==> src/rtl/wave_gen_dds.sv <==
// wave_gen_dds: phase-accumulator (DDS) waveform generator.
// Waveforms: square with programmable duty, sawtooth, ramp-down and triangle, all amplitude-scaled.
// Configuration arrives over a valid/ready handshake. It is held in a shadow set and applied at a
// phase wrap, or at once when the generator is stopped or idle in mode off.
// Optional feature macro: FG_OFFSET_EN adds cfg_offset and a saturating offset adder in stage 2.
module wave_gen_dds #(
    parameter int DATA_W  = 16,
    parameter int PHASE_W = 32,
    parameter int PRESC_W = 16
) (
    input  logic               clk,
    input  logic               rst_n,
    input  logic               en,
    input  logic               cfg_valid,
    output logic               cfg_ready,
    input  logic [2:0]         cfg_mode,
    input  logic [PHASE_W-1:0] cfg_step,
    input  logic [PRESC_W-1:0] cfg_prescaler,
    input  logic [DATA_W-1:0]  cfg_amplitude,
    input  logic [DATA_W-1:0]  cfg_duty,
`ifdef FG_OFFSET_EN
    input  logic [DATA_W-1:0]  cfg_offset,
`endif
    output logic [DATA_W-1:0]  data_out,
    output logic               data_valid,
    output logic               wrap
);

    localparam logic [2:0] MODE_OFF    = 3'd0;
    localparam logic [2:0] MODE_SQUARE = 3'd1;
    localparam logic [2:0] MODE_SAW    = 3'd2;
    localparam logic [2:0] MODE_TRI    = 3'd3;
    localparam logic [2:0] MODE_RAMP   = 3'd4;

    typedef enum logic {S_IDLE, S_PEND} state_e;

    typedef struct packed {
        logic [2:0]         mode;
        logic [PHASE_W-1:0] step;
        logic [PRESC_W-1:0] presc;
        logic [DATA_W-1:0]  amp;
        logic [DATA_W-1:0]  duty;
`ifdef FG_OFFSET_EN
        logic [DATA_W-1:0]  offset;
`endif
    } cfg_t;

    state_e               state_q, state_d;
    logic                 cfg_ready_q, cfg_ready_d;
    cfg_t                 active_q, active_d;
    cfg_t                 shadow_q, shadow_d;
    cfg_t                 cfg_in;
    logic [PRESC_W-1:0]   presc_cnt_q, presc_cnt_d;
    logic [PHASE_W-1:0]   phase_q, phase_d;
    logic [PHASE_W-1:0]   phase_sum;
    logic                 carry;
    logic                 tick;
    logic                 copy;
    logic                 wrap_q, wrap_d;

    logic [DATA_W-1:0]    p;
    logic [DATA_W-1:0]    tri_t;
    logic [DATA_W-1:0]    mult_a;
    logic [2*DATA_W-1:0]  prod;
    logic [DATA_W-1:0]    wave;

    logic                 s1_valid_q, s1_valid_d;
    logic [DATA_W-1:0]    s1_wave_q, s1_wave_d;
    logic [DATA_W-1:0]    sample;
    logic [DATA_W-1:0]    data_out_q, data_out_d;
    logic                 data_valid_q, data_valid_d;
`ifdef FG_OFFSET_EN
    logic [DATA_W-1:0]    s1_offset_q, s1_offset_d;
    logic [DATA_W:0]      offset_sum;
`endif

    // Gather the configuration ports into one record
    always_comb begin
        cfg_in.mode   = cfg_mode;
        cfg_in.step   = cfg_step;
        cfg_in.presc  = cfg_prescaler;
        cfg_in.amp    = cfg_amplitude;
        cfg_in.duty   = cfg_duty;
`ifdef FG_OFFSET_EN
        cfg_in.offset = cfg_offset;
`endif
    end

    // Waveform shaping from the current phase and active configuration
    always_comb begin
        p      = phase_q[PHASE_W-1 -: DATA_W];
        tri_t  = p[DATA_W-1] ? ~{p[DATA_W-2:0], 1'b0} : {p[DATA_W-2:0], 1'b0};
        case (active_q.mode)
            MODE_SAW:  mult_a = p;
            MODE_TRI:  mult_a = tri_t;
            MODE_RAMP: mult_a = ~p;
            default:   mult_a = '0;
        endcase
        prod = {{DATA_W{1'b0}}, mult_a} * {{DATA_W{1'b0}}, active_q.amp};
        wave = DATA_W'(prod >> DATA_W);
        if (active_q.mode == MODE_SQUARE) begin
            wave = (p < active_q.duty) ? active_q.amp : '0;
        end
    end

    // Next-state logic: prescaler, phase accumulator, config FSM and output pipeline
    always_comb begin
        // NOTE: every variable gets a default first so no path leaves one unassigned (no latches).
        presc_cnt_d  = presc_cnt_q;
        phase_d      = phase_q;
        active_d     = active_q;
        shadow_d     = shadow_q;
        state_d      = state_q;
        cfg_ready_d  = cfg_ready_q;
        tick         = 1'b0;
        copy         = 1'b0;
        {carry, phase_sum} = {1'b0, phase_q} + {1'b0, active_q.step};

        if (en) begin
            if (presc_cnt_q == active_q.presc) begin
                tick        = 1'b1;
                presc_cnt_d = '0;
            end else begin
                presc_cnt_d = presc_cnt_q + PRESC_W'(1);
            end
        end else begin
            presc_cnt_d = '0;
        end

        if (tick) begin
            phase_d = phase_sum;
        end
        wrap_d = tick & carry;

        case (state_q)
            S_IDLE: begin
                if (cfg_valid) begin
                    shadow_d    = cfg_in;
                    state_d     = S_PEND;
                    cfg_ready_d = 1'b0;
                end
            end
            S_PEND: begin
                // Stopped or silent generator: apply now and restart the waveform from phase 0
                if (!en || active_q.mode == MODE_OFF) begin
                    copy        = 1'b1;
                    phase_d     = '0;
                    presc_cnt_d = '0;
                end else if (tick && carry) begin
                    copy = 1'b1;
                end
                if (copy) begin
                    active_d    = shadow_q;
                    state_d     = S_IDLE;
                    cfg_ready_d = 1'b1;
                end
            end
            default: begin
                state_d     = S_IDLE;
                cfg_ready_d = 1'b1;
            end
        endcase

        // Stage 1 captures the sample of the phase that was just consumed by the tick
        s1_valid_d = tick;
        s1_wave_d  = wave;
`ifdef FG_OFFSET_EN
        // The offset travels with its sample so a config switch never mixes old wave and new offset
        s1_offset_d = active_q.offset;
        offset_sum  = {1'b0, s1_wave_q} + {1'b0, s1_offset_q};
        sample      = offset_sum[DATA_W] ? '1 : offset_sum[DATA_W-1:0];
`else
        sample      = s1_wave_q;
`endif

        // Stage 2: new samples load; otherwise hold while running and fall to 0 once stopped
        data_valid_d = s1_valid_q;
        if (s1_valid_q) begin
            data_out_d = sample;
        end else if (!en) begin
            data_out_d = '0;
        end else begin
            data_out_d = data_out_q;
        end
    end

    // All registers, synchronous active-low reset
    always_ff @(posedge clk) begin
        // NOTE: non-blocking assignments so every flop updates from pre-edge values.
        if (!rst_n) begin
            state_q      <= S_IDLE;
            cfg_ready_q  <= 1'b1;
            active_q     <= '0;
            shadow_q     <= '0;
            presc_cnt_q  <= '0;
            phase_q      <= '0;
            wrap_q       <= 1'b0;
            s1_valid_q   <= 1'b0;
            s1_wave_q    <= '0;
            data_out_q   <= '0;
            data_valid_q <= 1'b0;
`ifdef FG_OFFSET_EN
            s1_offset_q  <= '0;
`endif
        end else begin
            state_q      <= state_d;
            cfg_ready_q  <= cfg_ready_d;
            active_q     <= active_d;
            shadow_q     <= shadow_d;
            presc_cnt_q  <= presc_cnt_d;
            phase_q      <= phase_d;
            wrap_q       <= wrap_d;
            s1_valid_q   <= s1_valid_d;
            s1_wave_q    <= s1_wave_d;
            data_out_q   <= data_out_d;
            data_valid_q <= data_valid_d;
`ifdef FG_OFFSET_EN
            s1_offset_q  <= s1_offset_d;
`endif
        end
    end

    assign cfg_ready  = cfg_ready_q;
    assign data_out   = data_out_q;
    assign data_valid = data_valid_q;
    assign wrap       = wrap_q;

endmodule
==> config.mk <==
export PLATFORM = ihp-sg13g2
export DESIGN_NAME = wave_gen_dds
export DESIGN_NICKNAME = d
export VERILOG_FILES = /design/src/rtl/wave_gen_dds.sv
export SDC_FILE = /design/constraint.sdc
export NUM_CORES = 1
export LEC_CHECK = 0
export BUFFER_PORTS_ARGS = -buffer_cell sg13g2_buf_2
export CAP_MARGIN = 20
export CORE_ASPECT_RATIO = 1.5
export CORE_MARGIN = 20
export CORE_UTILIZATION = 45
export CTS_CLUSTER_SIZE = 4
export DETAILED_ROUTE_END_ITERATION = 12
export SYNTH_ARGS = -nofsm -noshare
export SYNTH_HDL_FRONTEND = slang
export SYNTH_SLANG_ARGS = --single-unit
==> constraint.sdc <==
create_clock -name clk -period 5.31 [get_ports clk]
set_input_delay 0 -clock clk [delete_from_list [all_inputs] [get_ports clk]]
set_output_delay 0 -clock clk [all_outputs]
set_load 0.03 [all_outputs]
==> flow_metrics.env, run 1 <==
export IMPL_status="complete, but fails checks"
export IMPL_violations="fanout limit"
export IMPL_synth_cells=3717
export IMPL_drt_pass1_iter_count=5
export IMPL_fmax_mhz=201
export IMPL_drive_above_1_share=0.0613
export IMPL_start_kind="flop"
export IMPL_arrival_ns=5.15
export IMPL_hold_path_class="input pin to flop"
export IMPL_seqCellArea_sq_mm=0.0123
export IMPL_grt_pass1_vias=23800
export IMPL_power_density_mw_per_mm2=112
export IMPL_synth_top_area_frac=0.260
export IMPL_first_iter_violations=1816
export IMPL_antenna_found_initial=0
export IMPL_dieArea_sq_mm=0.133
export IMPL_finalWorstSetupSlack_ns=0.324
export IMPL_final_cells=4160
export IMPL_slew_violations=0
export IMPL_ir_drop_mv=3.08
export IMPL_dpl_hpwl_mm=84.4
export IMPL_grt_setup_unrepaired="true"
export IMPL_wl_metal3_mm=37.3
export IMPL_ys_flop_type="dfrbpq_1"
export IMPL_remaining_drc_errors=0
export IMPL_final_util=0.520
export IMPL_min_delay_start="en"
export IMPL_ys_seq_area_frac=0.260
export IMPL_maxCapViolations=0
export IMPL_synth_common_cells="nand2_1, xnor2_1, a21oi_1"
export IMPL_multiInputGateArea_sq_mm=0.0309
export IMPL_ant_nets=0
export IMPL_synth_cell_types=38
export IMPL_path_clk_slew_ns=0.02
export IMPL_post_drt_wl_per_cell_um=25.0
export IMPL_ioPinCount=106
export IMPL_worst_pin_slew_ns=0.444
export IMPL_synth_area_leaders="dfrbpq_1, xnor2_1, a21oi_1"
export IMPL_grt_pass1_wl_mm=159
export IMPL_die_width_um=305
export IMPL_start_util=0.455
export IMPL_portBuffers=105
export IMPL_grt_max_degree=17
export IMPL_rows=104
export IMPL_maxSlewHeadroom=0.823
export IMPL_finalClockSkew_ns=0.0241
export IMPL_grt_remaining_overflow=0
export IMPL_finalCriticalPeriod_ns=4.99
export IMPL_worstSkewPairLatency_ns=0.32
export IMPL_fill_cells=6176
export IMPL_cts_made_buffers=80
export IMPL_wl_metal4_mm=9.52
export IMPL_tap_cells=0
export IMPL_cp_max_fo=8
export IMPL_drv_fanout=1
export IMPL_area_growth_pct=14.1
export IMPL_clockBufferDepth=3
export IMPL_synth_area_sq_mm=0.0474
export IMPL_yosysTopAreaCell="dfrbpq_1"
export IMPL_slowest_stage="dfrbpq_1"
export IMPL_setup_worst_path_start="active_q[80]"
export IMPL_fin_nets=4247
export IMPL_syn_avg_cell_area_sq_um=12.7
export IMPL_gp_congestion=0.588
export IMPL_ys_warn_count=1
export IMPL_avgViaCountPerCell=6.16
export IMPL_crit_type="flop to flop"
export IMPL_num_vias=25600
export IMPL_hold_violations=0
export IMPL_coreArea_sq_mm=0.104
export IMPL_antennaDiodeCount=0
export IMPL_post_synth_top_count_cell="nand2_1"
export IMPL_cts_tree="built"
export IMPL_wl_mm=104
export IMPL_required_ns=5.48
export IMPL_cp_end_kind="flop"
export IMPL_grtUsageTotal=0.100
export IMPL_htree_num_levels=4
export IMPL_place_ws_ns=0.272
export IMPL_period_share=0.939
export IMPL_root_buffer="buf_16"
export IMPL_drt_metal2_wl_mm=57.0
export IMPL_die_height_um=437
export IMPL_dp_cells=3955
export IMPL_p_leak_uw=3.39
export IMPL_synth_seq_cells=251
export IMPL_cts_num_sinks=251
export IMPL_max_stage_delay_ns=0.27
export IMPL_finalSetupViolations=0
export IMPL_reg2reg_from="active_q[80]"
==> kinds of logic after synthesis <==
group           after synthesis  share of synthesized area
other cells                   1                   0.000153
simple gates               1438                      0.258
compound gates              915                      0.199
mux                          98                     0.0376
flops                       251                      0.260
buf+inv                     501                     0.0885
xor+xnor                    513                      0.157
==> area by class of cell <==
cell class              instances  area share
multi-input cells            2964       0.572
tie cells                     251      0.0337
repair buffers                518      0.0891
inverters                      94     0.00947
flip-flops and latches        251       0.228
clock inverters                 1    0.000101
clock buffers                  81      0.0680
==> registers in the layout (all words and copies together), names as in the netlist <==
signal,flops
cfg_ready,1
s1_wave_q,16
state_q,1
phase_q,32
shadow_q,83
active_q,83
data_out,16
data_valid,1
wrap,1
presc_cnt_q,16
data_valid_d,1
==> final timing paths <==
check | end | slack (ns) | cells after the start
max | s1_wave_q[14] | 0.32 | 34
max reg2reg | s1_wave_q[14] | 0.32 | 34
min reg2reg | data_out[6] | 0.29 | 2
min | data_out[15] | 0.08 | 5
==> cells in the final DEF (no fill, tap or decap), types with 44 or more instances in the layout <==
master / instances
tiehi: 251
a21oi_1: 346
nand2b_1: 139
nand4_1: 47
xnor2_1: 391
buf_16: 81
a22oi_1: 96
nand2_1: 432
and2_1: 169
inv_1: 95
or2_1: 51
nand3_1: 102
a221oi_1: 61
dlygate4sd3_1: 85
nor2_1: 298
o21ai_1: 254
buf_2: 131
dfrbpq_1: 250
buf_1: 296
xor2_1: 122
mux2_1: 98
nor2b_1: 44
a21o_1: 136
==> routing by layer <==
metal / GRT usage / share of wire
Metal2: 0.279 / 0.55
Metal3: 0.129 / 0.36
Metal4: 0.0101 / 0.091
Metal5: 0 / 0.0023
==> worst max-delay path: cells and delay by family, from the launching register on <==
kind	cells	cell delay [ns]
AO/OA/AOI/OAI	17	2.03
XOR/XNOR	4	0.67
buffers and inverters	6	0.84
flip-flops	1	0.27
AND/OR/NAND/NOR	7	1.02
==> what timing repair did <==
| item | CTS | global route |
|---|---|---|
| endpoints found under the setup margin | 0 | 51 |
| hold buffers | 85 | 0 |
| setup buffers | 0 | 38 |
| gates resized for setup | 0 | 13 |
| hold endpoints to repair | 86 | 0 |
==> per-stage QoR <==
stage	total power [uW]	hold WS (ns)	TNS [ns]	area [sq um]
global route	6210	0.0642	-0.0338	54000
CTS	6070	0.0233	0	53700
global placement	3010	0.173	0	48600
finish	6050	0.0849	0	54000
detailed placement	3010	0.175	0	48600
floorplan	2920	0.106	0	49200
==> report_power, final <==
part | internal [uW] | total [uW] | switching [uW]
combinational | 168 | 369 | 200
sequential | 2640 | 2670 | 28.7
clock | 2210 | 3010 | 806
total | 5010 | 6050 | 1030
Power figures use the tool's default switching activity.
==> run 2, diff against run 1 <==
- clock period: 5.31 -> 6.38 ns (I/O delays scaled with it)
==> flow_metrics.env, run 2 (synthesis gave the netlist of run 1 again) <==
export IMPL_cts_num_sinks=251
export IMPL_remaining_drc_errors=0
export IMPL_p_leak_uw=3.45
export IMPL_fin_nets=4127
export IMPL_dpl_hpwl_mm=83.7
export IMPL_grt_setup_unrepaired="false"
export IMPL_setup_tns_ns=0
export IMPL_arrival_ns=5.87
export IMPL_finalSetupViolations=0
export IMPL_drt_pass1_iter_count=5
export IMPL_finalClockSkew_ns=0.0378
export IMPL_min_delay_start="cfg_prescaler[7]"
export IMPL_area_growth_pct=12.0
export IMPL_finalCriticalPeriod_ns=5.68
export IMPL_dieArea_sq_mm=0.133
export IMPL_slew_violations=0
export IMPL_tap_cells=0
export IMPL_reg2reg_from="active_q[81]"
export IMPL_gp_congestion=0.554
export IMPL_required_ns=6.57
export IMPL_final_cell_mix="nand2_1, xnor2_1, a21oi_1"
export IMPL_top_regs="active_q (83), shadow_q (83), phase_q (32)"
export IMPL_ant_nets=0
export IMPL_worstSkewPairLatency_ns=0.33
export IMPL_die_width_um=305
export IMPL_path_clk_slew_ns=0.02
export IMPL_root_buffer="buf_16"
export IMPL_grt_max_degree=17
export IMPL_antenna_found_initial=0
export IMPL_ir_drop_mv=3.50
export IMPL_cp_end_kind="flop"
export IMPL_drive_above_1_share=0.0535
export IMPL_htree_num_levels=4
export IMPL_antennaDiodeCount=0
export IMPL_portBuffers=105
export IMPL_worst_pin_slew_ns=0.615
export IMPL_fill_cells=6137
export IMPL_drv_fanout=1
export IMPL_power_density_mw_per_mm2=95.1
export IMPL_start_util=0.455
export IMPL_hold_path_class="input pin to flop"
export IMPL_die_height_um=437
export IMPL_cts_tree="built"
export IMPL_grt_remaining_overflow=0
export IMPL_layout_commonest_cell="nand2_1"
export IMPL_setup_worst_path_start="active_q[81]"
export IMPL_maxSlewHeadroom=0.755
export IMPL_grtUsageTotal=0.0999
export IMPL_grt_pass1_wl_mm=158
export IMPL_num_vias=25400
export IMPL_cp_max_fo=8
export IMPL_fmax_mhz=176
export IMPL_wl_mm=104
export IMPL_hold_violations=0
export IMPL_cts_made_buffers=80
export IMPL_power_uw=5040
export IMPL_crit_type="flop to flop"
export IMPL_coreArea_sq_mm=0.104
export IMPL_clockBufferDepth=3
export IMPL_ioPinCount=106
export IMPL_path_common_cell="a21o_2"
export IMPL_first_iter_violations=1774
export IMPL_maxCapViolations=0
export IMPL_grt_pass1_vias=23400
export IMPL_avgViaCountPerCell=6.28
export IMPL_rows=104
export IMPL_status="complete, but fails checks"
export IMPL_violations="fanout limit"
export IMPL_start_kind="flop"
export IMPL_period_share=0.890
export IMPL_slowest_stage="nand3_1"
export IMPL_post_drt_wl_per_cell_um=25.7
export IMPL_max_stage_delay_ns=0.39
## run 2: critical path: cells and delay by family (launching register included)
family                    cells  cell delay (ns)
AOI/OAI and AO/OA            16             2.23
and+or+nand+nor               9             1.90
xor gates and xnor gates      4             0.85
buffers and inverters         2             0.36
DFF                           1             0.22
## run 2: power by group
group          switching [uW]  internal (uW)  total (uW)
clock                     681           1840        2520
sequential               24.6           2200        2220
combinational             164            137         302
## run 2: path summary, 6_finish.rpt
path                   end  slack [ns]  cells after the start
min           shadow_q[39]        0.24                      4
max          s1_wave_q[14]        0.70                     31
min reg2reg   data_out[11]        0.29                      2
max reg2reg  s1_wave_q[14]        0.70                     31
## run 2: layout make-up
| cell class | count | area (sq um) | share of cell area |
|---|---|---|---|
| multi-input combinational | 2964 | 30900 | 0.582 |
| clock inverter | 1 | 5.44 | 0.000103 |
| tie | 251 | 1820 | 0.0343 |
| sequential | 251 | 12300 | 0.232 |
| clock buffer | 81 | 3670 | 0.0693 |
| inverter | 94 | 512 | 0.00965 |
| timing repair buffer | 398 | 3870 | 0.0729 |
## run 2: what timing repair did
| action | 4_1_cts | 5_1_grt |
|---|---|---|
| setup buffers | 0 | 0 |
| hold buffers | 86 | 1 |
| resized for setup | 0 | 0 |
| hold endpoints to repair | 85 | 4 |
## run 2: metrics by stage
stage	worst slack [ns]	std cells	area [sq um]	utilization	hold slack [ns]
6_report	0.699	4040	53000	0.510	0.236
5_1_grt	0.266	4040	53000	0.510	0.100
4_1_cts	0.717	4039	53000	0.510	0.0127
3_5_place_dp	0.664	3871	47900	0.461	0.173
3_3_place_gp	0.718	3871	47900	0.461	0.174
2_1_floorplan	2.02	3967	49200	-	0.106
## run 2: layer usage
layer	vias to the layer above	GRT usage	wire length, um
Metal2	11300	0.283	57600
Metal1	13000	-	-
Metal5	-	0	31
Metal3	1060	0.126	37100
Metal4	10	0.00861	9220
==> run 3, diff against run 2 <==
- BUFFER_PORTS_ARGS: -buffer_cell sg13g2_buf_2 -> -buffer_cell sg13g2_buf_4
- CORE_MARGIN: 20 -> not set
==> flow_metrics.env, run 3 (synthesis gave the netlist of run 1 again) <==
export IMPL_status="complete, but fails checks"
export IMPL_violations="fanout limit"
export IMPL_maxSlewHeadroom=0.742
export IMPL_final_area_sq_mm=0.0537
export IMPL_drv_fanout=1
export IMPL_drive_above_1_share=0.0541
export IMPL_postCtsSetupRepairBufs=0
export IMPL_post_drt_wl_per_cell_um=25.6
export IMPL_finalCriticalPeriod_ns=5.78
export IMPL_cts_tree="built"
export IMPL_power_share_combinational=0.063
export IMPL_grt_pass1_wl_mm=158
export IMPL_p_sw_uw=862
export IMPL_coreArea_sq_mm=0.104
export IMPL_setup_tns_ns=0
export IMPL_fin_nets=4136
export IMPL_p_leak_uw=3.42
export IMPL_top_regs="active_q (83), shadow_q (83), phase_q (32)"
export IMPL_die_width_um=300
export IMPL_clockBufferDepth=3
export IMPL_cts_made_buffers=80
export IMPL_grt_pass1_vias=23700
export IMPL_area_growth_pct=13.5
export IMPL_power_density_mw_per_mm2=94.0
export IMPL_root_buffer="buf_16"
export IMPL_htree_num_levels=4
export IMPL_dpl_hpwl_mm=83.8
export IMPL_fmax_mhz=173
export IMPL_grtUsageTotal=0.102
export IMPL_antenna_found_initial=0
export IMPL_cts_num_sinks=251
export IMPL_hold_violations=0
export IMPL_first_iter_violations=1982
export IMPL_dieArea_sq_mm=0.130
export IMPL_arrival_ns=5.99
export IMPL_layout_commonest_cell="nand2_1"
export IMPL_avgViaCountPerCell=6.26
export IMPL_start_kind="flop"
export IMPL_required_ns=6.59
export IMPL_cp_end_kind="flop"
export IMPL_remaining_drc_errors=0
export IMPL_path_common_cell="o21ai_1"
export IMPL_clockPowerShare=0.497
export IMPL_hold_path_class="input pin to flop"
export IMPL_ir_drop_mv=2.17
export IMPL_gp_congestion=0.527
export IMPL_wl_mm=104
export IMPL_num_vias=25300
export IMPL_grt_max_degree=17
export IMPL_maxCapViolations=0
export IMPL_die_height_um=432
export IMPL_start_util=0.455
export IMPL_ioPinCount=106
export IMPL_final_cell_mix="nand2_1, xnor2_1, a21oi_1"
export IMPL_worst_pin_slew_ns=0.646
export IMPL_p_sw_frac=0.171
export IMPL_p_int_uw=4190
export IMPL_ant_nets=0
export IMPL_place_area_sq_mm=0.0486
export IMPL_finalSetupViolations=0
export IMPL_seqPwrFrac=0.440
export IMPL_antennaDiodeCount=0
export IMPL_cp_max_fo=8
export IMPL_period_share=0.906
export IMPL_max_stage_delay_ns=0.35
export IMPL_worstSkewPairLatency_ns=0.33
export IMPL_grt_setup_unrepaired="false"
export IMPL_portBuffers=105
export IMPL_crit_type="flop to flop"
export IMPL_slowest_stage="nand3_1"
export IMPL_drt_pass1_iter_count=5
export IMPL_slew_violations=0
export IMPL_path_clk_slew_ns=0.03
export IMPL_fill_cells=6153
export IMPL_grt_remaining_overflow=0
export IMPL_tap_cells=0
export IMPL_rows=104
export IMPL_finalClockSkew_ns=0.0306
==> run 3: critical path: cells and delay by family (launching register included) <==
family / cells / cell delay [ns]
mux: 1 / 0.18
flops: 1 / 0.23
simple gates: 13 / 2.31
xor+xnor: 1 / 0.27
buf+inv: 3 / 0.61
compound gates: 14 / 2.06
==> run 3: cell type report <==
cell class              instances  area [sq um]  share of cell area
clock buffers                  81          3670              0.0684
clock inverters                 1          5.44            0.000101
inverters                      94           512             0.00952
multi-input cells            2964         30900               0.574
flip-flops and latches        251         12300               0.229
tie cells                     251          1820              0.0339
repair buffers                407          4570              0.0850
==> run 3: stage by stage <==
stage | setup slack (ns) | utilization | hold slack [ns] | cells | total power [uW]
finish | 0.601 | 0.517 | 0.237 | 4049 | 5050
global route | 0.210 | 0.517 | 0.122 | 4049 | 5180
CTS | 0.701 | 0.517 | 0.141 | 4049 | 5080
detailed placement | 0.640 | 0.467 | 0.173 | 3875 | 2520
global placement | 0.765 | 0.467 | 0.171 | 3875 | 2510
floorplan | 2.02 | - | 0.106 | 3967 | 2430
==> run 3: power by group through the flow <==
| stage | clock network, uW | registers (uW) | logic [uW] |
|---|---|---|---|
| 2_1_floorplan | 0 | 2220 | 205 |
| 3_3_place_gp | 0 | 2240 | 278 |
| 3_5_place_dp | 0 | 2240 | 279 |
| 4_1_cts | 2540 | 2220 | 316 |
| 5_1_grt | 2610 | 2230 | 350 |
| 6_report | 2510 | 2220 | 319 |
==> run 3: per-layer routing <==
metal,GRT usage,vias up,wire (um)
Metal3,0.130,1043,36400
Metal2,0.279,11200,57200
Metal1,-,13100,-
Metal4,0.0130,28,9810
Metal5,0,-,185
==> run 3: repair_timing <==
item,4_1_cts,5_1_grt
hold buffers,92,0
endpoints found under the hold margin,111,0
resized for setup,0,0
endpoints found under the setup margin,0,0
==> run 3: path summary, 6_finish.rpt <==
check	slack (ns)	depth (start not counted)	start	endpoint
worst max-delay path	0.60	32	active_q[81]	s1_wave_q[12]
worst min-delay path	0.24	4	cfg_prescaler[3]	shadow_q[35]
worst max register to register	0.60	32	active_q[81]	s1_wave_q[12]
worst min register to register	0.30	2	s1_wave_q[6]	data_out[6]
